`config.mk`:
```
export PLATFORM = asap7
export DESIGN_NAME = serial_adder_ctrl
export DESIGN_NICKNAME = d
export VERILOG_FILES = /design/src/rtl/serial_adder_pkg.sv /design/src/rtl/fa_cell.sv /design/src/rtl/half_adder_st.sv /design/src/rtl/serial_adder_ctrl.sv
export SDC_FILE = /design/constraint.sdc
export NUM_CORES = 1
export LEC_CHECK = 0
export BUFFER_PORTS_ARGS = -buffer_cell BUFx4_ASAP7_75t_R
export CAP_MARGIN = 20
export CORE_MARGIN = 1.5
export CORE_UTILIZATION = 55
export CORNER = BC
export CTS_CLUSTER_DIAMETER = 30
export CTS_CLUSTER_SIZE = 16
export DETAILED_ROUTE_END_ITERATION = 6
export HOLD_SLACK_MARGIN = 12.0
export MAX_ROUTING_LAYER = M5
export PLACE_DENSITY = 0.78
export SYNTH_ARGS = -nofsm -noshare
export SYNTH_HDL_FRONTEND = slang
export SYNTH_SLANG_ARGS = --single-unit
```
`constraint.sdc`:
```
# times in ps, capacitances in fF
create_clock -name clk -period 485 [get_ports clk]
set_clock_uncertainty 15 [all_clocks]
set_input_delay 72.75 -clock clk [delete_from_list [all_inputs] [get_ports clk]]
set_output_delay 72.75 -clock clk [all_outputs]
set_load 2 [all_outputs]
```
`src/rtl/serial_adder_pkg.sv`:
```
// Shared types and defaults for the bit-serial adder controller.
package serial_adder_pkg;

  typedef enum logic [1:0] {
    IDLE  = 2'd0,
    SHIFT = 2'd1,
    DONE  = 2'd2
  } sa_state_t;

  localparam int SA_DEFAULT_WIDTH = 8;

endpackage

```
`src/rtl/fa_cell.sv`:
```
// Combinational 1-bit full adder built from two half adders and an OR for the carry.
module fa_cell (
  input  logic a,
  input  logic b,
  input  logic cin,
  output logic s,
  output logic c
);

  logic s1;
  logic c1;
  logic c2;

  half_adder_st u_ha0 (
    .a (a),
    .b (b),
    .s (s1),
    .c (c1)
  );

  half_adder_st u_ha1 (
    .a (s1),
    .b (cin),
    .s (s),
    .c (c2)
  );

  assign c = c1 | c2;

endmodule

```
`src/rtl/half_adder_st.sv`:
```
// Single-bit half adder: s = a ^ b, c = a & b.
module half_adder_st (
  input  logic a,
  input  logic b,
  output logic s,
  output logic c
);

  assign s = a ^ b;
  assign c = a & b;

endmodule

```
`src/rtl/serial_adder_ctrl.sv`:
```
// Bit-serial adder controller: one fa_cell reused LSB-first across WIDTH bits.
// Define SERIAL_ADDER_SUB_EN to add the op_sub port (a - b via ~b and carry-in 1).
module serial_adder_ctrl
  import serial_adder_pkg::*;
#(
  parameter int WIDTH = SA_DEFAULT_WIDTH,
  parameter int CNT_W = $clog2(WIDTH)
) (
  input  logic             clk,
  input  logic             rst_n,
  input  logic             in_valid,
  output logic             in_ready,
  input  logic [WIDTH-1:0] a,
  input  logic [WIDTH-1:0] b,
  input  logic             cin,
`ifdef SERIAL_ADDER_SUB_EN
  input  logic             op_sub,
`endif
  output logic             out_valid,
  input  logic             out_ready,
  output logic [WIDTH-1:0] sum,
  output logic             cout,
  output logic             busy
);

  localparam logic [CNT_W-1:0] LAST_CNT = CNT_W'(WIDTH - 1);

  sa_state_t        state_q, state_d;
  logic [WIDTH-1:0] a_sh_q, a_sh_d;
  logic [WIDTH-1:0] b_sh_q, b_sh_d;
  logic [WIDTH-1:0] sum_sh_q, sum_sh_d;
  logic             carry_q, carry_d;
  logic [CNT_W-1:0] cnt_q, cnt_d;
  logic [WIDTH-1:0] sum_res_q, sum_res_d;
  logic             cout_res_q, cout_res_d;

  logic fa_s;
  logic fa_c;

  fa_cell u_fa (
    .a   (a_sh_q[0]),
    .b   (b_sh_q[0]),
    .cin (carry_q),
    .s   (fa_s),
    .c   (fa_c)
  );

  always_ff @(posedge clk or negedge rst_n) begin
    if (!rst_n) begin
      state_q    <= IDLE;
      a_sh_q     <= '0;
      b_sh_q     <= '0;
      sum_sh_q   <= '0;
      carry_q    <= 1'b0;
      cnt_q      <= '0;
      sum_res_q  <= '0;
      cout_res_q <= 1'b0;
    end else begin
      state_q    <= state_d;
      a_sh_q     <= a_sh_d;
      b_sh_q     <= b_sh_d;
      sum_sh_q   <= sum_sh_d;
      carry_q    <= carry_d;
      cnt_q      <= cnt_d;
      sum_res_q  <= sum_res_d;
      cout_res_q <= cout_res_d;
    end
  end

  always_comb begin
    state_d = state_q;
    case (state_q)
      IDLE:    if (in_valid) state_d = SHIFT;
      SHIFT:   if (cnt_q == LAST_CNT) state_d = DONE;
      DONE:    if (out_ready) state_d = IDLE;
      default: state_d = IDLE;
    endcase
  end

  // Datapath updates; the result copy keeps sum/cout stable once a new operand load clears sum_sh.
  always_comb begin
    a_sh_d     = a_sh_q;
    b_sh_d     = b_sh_q;
    sum_sh_d   = sum_sh_q;
    carry_d    = carry_q;
    cnt_d      = cnt_q;
    sum_res_d  = sum_res_q;
    cout_res_d = cout_res_q;
    case (state_q)
      IDLE: begin
        if (in_valid) begin
          a_sh_d   = a;
          b_sh_d   = b;
          carry_d  = cin;
`ifdef SERIAL_ADDER_SUB_EN
          if (op_sub) begin
            b_sh_d  = ~b;
            carry_d = 1'b1;
          end
`endif
          cnt_d    = '0;
          sum_sh_d = '0;
        end
      end
      SHIFT: begin
        sum_sh_d = {fa_s, sum_sh_q[WIDTH-1:1]};
        a_sh_d   = a_sh_q >> 1;
        b_sh_d   = b_sh_q >> 1;
        carry_d  = fa_c;
        cnt_d    = cnt_q + CNT_W'(1);
      end
      DONE: begin
        if (out_ready) begin
          sum_res_d  = sum_sh_q;
          cout_res_d = carry_q;
        end
      end
      default: ;
    endcase
  end

  always_comb begin
    in_ready  = (state_q == IDLE);
    out_valid = (state_q == DONE);
    busy      = (state_q == SHIFT) || (state_q == DONE);
    sum       = (state_q == DONE) ? sum_sh_q : sum_res_q;
    cout      = (state_q == DONE) ? carry_q  : cout_res_q;
  end

endmodule
```
==> results of run 1 <==
==> cell usage after synthesis (all sizes together) <==
master / n
AOI21: 34
INV: 26
AO21: 3
OA21: 3
AND3: 19
OAI22: 9
AND2: 3
OR3: 17
BUF: 14
NAND2: 5
FA: 1
OA211: 15
TIEHI: 1
AO22: 5
DFFASRHQN: 39
==> cell families (layout without fill, tap and decap cells) <==
logic type      after synthesis  in the layout  synth area share
fa+ha+maj                     1              1           0.00682
simple gates                 44             44             0.131
buf+inv                      40             66            0.0916
flops                        39             39             0.494
compound gates               69             69             0.276
other cells                   1             39           0.00146
==> final cells by class <==
type | count | area [um^2]
Fill cell | 297 | 15.8
Sequential cell | 39 | 14.8
Multi-Input combinational cell | 114 | 12.4
Timing Repair Buffer | 32 | 3.27
Tie cell | 39 | 1.71
Tap cell | 52 | 1.52
Inverter | 26 | 1.27
Clock buffer | 7 | 0.773
Clock inverter | 1 | 0.0729
==> worst max path at each step <==
stage | startpoint | end | slack, ps | cells past startpoint
floorplan | state_q[1]$_DFFE_PN0P_ | sum[1] | 266 | 6
finish | state_q[0]$_DFFE_PN0P_ | out_valid | 120 | 3
global placement | state_q[0]$_DFFE_PN0P_ | out_valid | 170 | 3
CTS | state_q[0]$_DFFE_PN0P_ | out_valid | 121 | 3
detailed placement | state_q[0]$_DFFE_PN0P_ | out_valid | 170 | 3
global route | state_q[0]$_DFFE_PN0P_ | out_valid | 110 | 3
==> stage by stage <==
step	instance area (um^2)	instances
finish	35.8	310
global route	35.8	310
CTS	35.8	310
detailed placement	34.9	302
global placement	34.9	302
floorplan	31.6	232
==> where the power goes <==
group | internal (mW) | total, mW | switching [mW]
registers | 0.198 | 0.269 | 0.0708
logic | 0.166 | 0.316 | 0.149
clock network | 0.0382 | 0.0781 | 0.0399
==> flip-flops by register name (all words and copies together), names as in the netlist <==
signal and flops:
b_sh_q 8, sum_sh_q 8, carry_q 1, a_sh_q 8
cout_res_q 1, sum_res_q 8, cnt_q 3, state_q 2
==> routing by layer <==
layer  share of wire  track usage
M4             0.084       0.0200
M2              0.38        0.141
M7                 0            -
M6                 0            -
M5             0.048       0.0267
M3              0.48        0.120
==> reports/results.ini, run 1 <==
[timing]
tightest_slew_ps=165
rsz0062_at_grt=no
finalHoldViolCount=0
finalCritPeriodShare=0.752
setup_tns_ps=0
slew_violations=0
min_period_ps=365
setup_violations=0
max_freq_ghz=2.74
whs_ps=24.1
worst_slack_ps=120
slew_headroom=0.484

[worst_setup_path]
cp.required_ps=397
timing.rr.end=sum_res_q[3]$_DFFE_PN0P_
crit_chain=NAND2x2 > INVx2 > BUFx4
critPathLaunchType=flip-flop
worst_ep_arrival_time_ps=277
slowest_stage=DFFASRHQNx1
critical_path_class=reg2out
worstSetupEndpointType=output port
reg2reg_depth=4
r2r-start=state_q[0]$_DFFE_PN0P_
critPathTopFamily=flip-flops
r2r_slack_ps=196
critical-path-max-stage-delay_ps=110
crit_fanout=30
critical_path_buf_inv_count=2

[clock_tree]
cts.sinks=39
cts_made_buffers=5
cts_root_buffer=BUFx2
cts_htree_levels=2
cts_tree=done
cts_resized=0
cts.clk_slew.worst_paths_ps=28
clock_latency_ps=39
cts_setup_buffers=0
max-clock-path-buffers=2
hold_buffers=0

[synth]
ys_ff_latch=39
syn_area_per_cell_um2=0.154
synth_warnings=1
synth_cell_types=22
synth_top_area_frac=0.494
yosysTopAreaCell=DFFASRHQNx1
ys_top_cells_by_area=DFFASRHQNx1 49%, AOI21x1 13%, OA211x2 5.8%, AND3x1 5.6%, OR3x1 5.0%
yosysSeqAreaShare=0.494
synthCells=194
synthesis.area_um2=29.9

[global_routing]
grt_pass1_vias=1916
grt_max_degree=40
grt_pass1_wl_um=894
gr-total-overflow=0
grt_usage=0.0817

[route]
drtIter0Drc=48
wire_per_inst_um=1.69
wl_m2_um=201
vias=1951
routed_via_density=6.29
wl_m4_um=44
final_antenna_net_count=0
dr_wl_m3_um=252
first_pass_iters=3
drc=0
wirelength_um=524

[die]
core-area_um2=51.6
start_util=0.581
chipWidth_um=10.4
rows=26
dieArea_um2=108
dieHeight_um=10.4
ios=33

[power]
leakagePower_nw=17.2
peakVddDrop_mv=3.82
p_total_uw=663
p_per_area_nw_per_um2=18500

[place]
io_buffers=32
dp_slack_ps=170
dp_hpwl_um=376
place_congestion=0.544

[job]
drv_cap=0

[final_layout]
drive_gt1_frac=0.252
finish.utilization=0.693
num_antenna_cells=0
area_delta_synth_final_pct=19.4
final_nets=279
final_cell_mix=39 x DFFASRHQNx1, 39 x TIEHIx1, 34 x AOI21x1, 32 x BUFx4, 23 x INVx1

[outcome]
outcome=complete, no violations

[hold_path]
hold_depth=1
worstHoldStart=a_sh_q[5]$_DFFE_PN0P_
holdPathEnd=a_sh_q[5]$_DFFE_PN0P_
min_path_type=reg2reg

(Power assumes the default switching activity.)
==> run 2, diff against run 1 <==
--- a/config.mk
+++ b/config.mk
@@ -8,7 +8,7 @@
 export BUFFER_PORTS_ARGS = -buffer_cell BUFx4_ASAP7_75t_R
 export CAP_MARGIN = 20
 export CORE_MARGIN = 1.5
-export CORE_UTILIZATION = 55
+export CORE_UTILIZATION = 52
 export CORNER = BC
 export CTS_CLUSTER_DIAMETER = 30
 export CTS_CLUSTER_SIZE = 16
==> constraint.sdc (replaced) <==
# times in ps, capacitances in fF
create_clock -name clk -period 334 [get_ports clk]
set_clock_uncertainty 15 [all_clocks]
set_input_delay 50.1 -clock clk [delete_from_list [all_inputs] [get_ports clk]]
set_output_delay 50.1 -clock clk [all_outputs]
set_load 2 [all_outputs]
==> reports/results.ini, run 2 (same netlist as run 1, synthesis figures left out) <==
[outcome]
outcome=complete, no violations  ; unchanged

[worst_setup_path]
slowest_stage=DFFASRHQNx1  ; unchanged
critical_path_class=reg2out  ; unchanged
critPathTopFamily=flip-flops  ; unchanged
worst_ep_arrival_time_ps=235  ; was 277 ps
cp.required_ps=269  ; was 397 ps
startpoint=state_q[0]$_DFFE_PN0P_  ; unchanged
crit_fanout=17  ; was 30
worstSetupEndpointType=output port  ; unchanged
r2r_slack_ps=85  ; was 196 ps
crit_chain=NAND2x2 > INVx2 > BUFx4  ; unchanged
critical_path_buf_inv_count=2  ; unchanged
r2r-start=state_q[0]$_DFFE_PN0P_  ; unchanged
critical-path-max-stage-delay_ps=84  ; was 110 ps
critPathLaunchType=flip-flop  ; unchanged

[timing]
tightest_slew_ps=98.1  ; was 165 ps
min_period_ps=300
finalCritPeriodShare=0.900
setup_tns_ps=0  ; unchanged
setup_violations=0  ; unchanged
rsz0062_at_grt=no  ; unchanged
slew_violations=0  ; unchanged
slew_headroom=0.694  ; was 0.484
finalHoldViolCount=0  ; unchanged
max_freq_ghz=3.33

[die]
chipWidth_um=10.6  ; was 10.4 um
dieArea_um2=112  ; was 108 um^2
rows=27  ; was 26
start_util=0.543  ; was 0.581
dieHeight_um=10.6  ; was 10.4 um
ios=33  ; unchanged
core-area_um2=55.1  ; was 51.6 um^2

[place]
dp_hpwl_um=389  ; was 376 um
io_buffers=32  ; unchanged
place_congestion=0.550  ; was 0.544

[global_routing]
grt_max_degree=40  ; unchanged
gr-total-overflow=0  ; unchanged
grt_usage=0.0817  ; about the same
grt_pass1_wl_um=902  ; was 894 um
grt_pass1_vias=1910  ; was 1,916

[job]
drv_cap=0  ; unchanged

[final_layout]
num_antenna_cells=0  ; unchanged
fillers=301  ; was 297
final_cell_mix=39 x DFFASRHQNx1, 39 x TIEHIx1, 34 x AOI21x1, 32 x BUFx4, 23 x INVx1  ; unchanged
area_delta_synth_final_pct=20.5  ; was 19.4%
register_area_um2=14.8  ; unchanged
final_nets=283  ; was 279
multi_input_area_um2=12.4  ; unchanged
drive_gt1_frac=0.261  ; was 0.252

[route]
drc=0  ; unchanged
drtIter0Drc=58  ; was 48
dr_wl_m3_um=259  ; was 252 um
first_pass_iters=2  ; was 3
wl_m4_um=48  ; was 44 um
wirelength_um=546  ; was 524 um
final_antenna_net_count=0  ; unchanged
wire_per_inst_um=1.73  ; was 1.69 um
routed_via_density=6.60  ; was 6.29
wl_m2_um=204  ; was 201 um
vias=2078  ; was 1,951

[hold_path]
min_path_type=in2async  ; was reg2reg

[clock_tree]
cts_htree_levels=2  ; unchanged
hold_buffers=2  ; was 0
cts.sinks=39  ; unchanged
cts_tree=done  ; unchanged
cts_resized=0  ; unchanged
cts_root_buffer=BUFx2  ; unchanged
max-clock-path-buffers=2  ; unchanged
cts_made_buffers=5  ; unchanged
cts_setup_buffers=0  ; unchanged
cts.clk_slew.worst_paths_ps=26  ; was 28 ps
clock_latency_ps=38  ; was 39 ps

[power]
leakagePower_nw=17.4  ; was 17.2 nW
p_per_area_nw_per_um2=26700  ; was 18,500 nW/um^2
peakVddDrop_mv=4.93  ; was 3.82 mV
p_total_uw=963  ; was 663 uW

==> run 2: cell types whose count changed in the layout (fill, tap and decap cells not counted) <==
cell	before	now
BUFx2	5	7
INVx3	1	0
BUFx3	0	2
==> run 2: stage by stage <==
stage | instance area, um^2 | hold WS (ps) | cells | setup WS, ps | utilization
after floorplan | 31.6 | 18.2 | 232 | 138 | -
after global placement | 35.1 | 23.3 | 306 | 82.7 | 0.638
after detailed placement | 35.1 | 23.7 | 306 | 81.2 | 0.638
after CTS | 36.1 | 18.1 | 315 | 34.9 | 0.654
after global routing | 36.1 | 14.7 | 315 | 25.9 | 0.654
final | 36.1 | 14.4 | 315 | 33.5 | 0.654
==> run 2: area by class of cell <==
type,instances,area share
tie cells,39,0.0473
well taps,54,0.0437
multi-input cells,114,0.343
repair buffers,36,0.0995
flip-flops and latches,39,0.410
inverters,26,0.0352
clock buffers,7,0.0214
==> run 2: power breakdown <==
group | total [mW] | switching, mW | internal [mW]
Sequential | 0.382 | 0.0932 | 0.288
Combinational | 0.472 | 0.227 | 0.244
Clock | 0.109 | 0.0552 | 0.0539
Total | 0.963 | 0.376 | 0.587
==> run 2: path summary, 6_finish.rpt <==
path | end | cells after the start
max | out_valid | 3
max in group asynchronous | cnt_q[2]$_DFFE_PN0P_ | 2
min reg2reg | a_sh_q[6]$_DFFE_PN0P_ | 1
min in group clk | state_q[1]$_DFFE_PN0P_ | 3
max reg2reg | sum_res_q[0]$_DFFE_PN0P_ | 4
min | carry_q$_DFFE_PN0P_ | 2
==> run 2: routing by layer <==
metal	global-route usage	up-vias	part of all wire
M5	0.0295	0	0.062
M7	-	-	0
M1	-	766	-
M3	0.116	119	0.47
M6	-	0	0
M2	0.144	1160	0.37
M4	0.0206	33	0.088
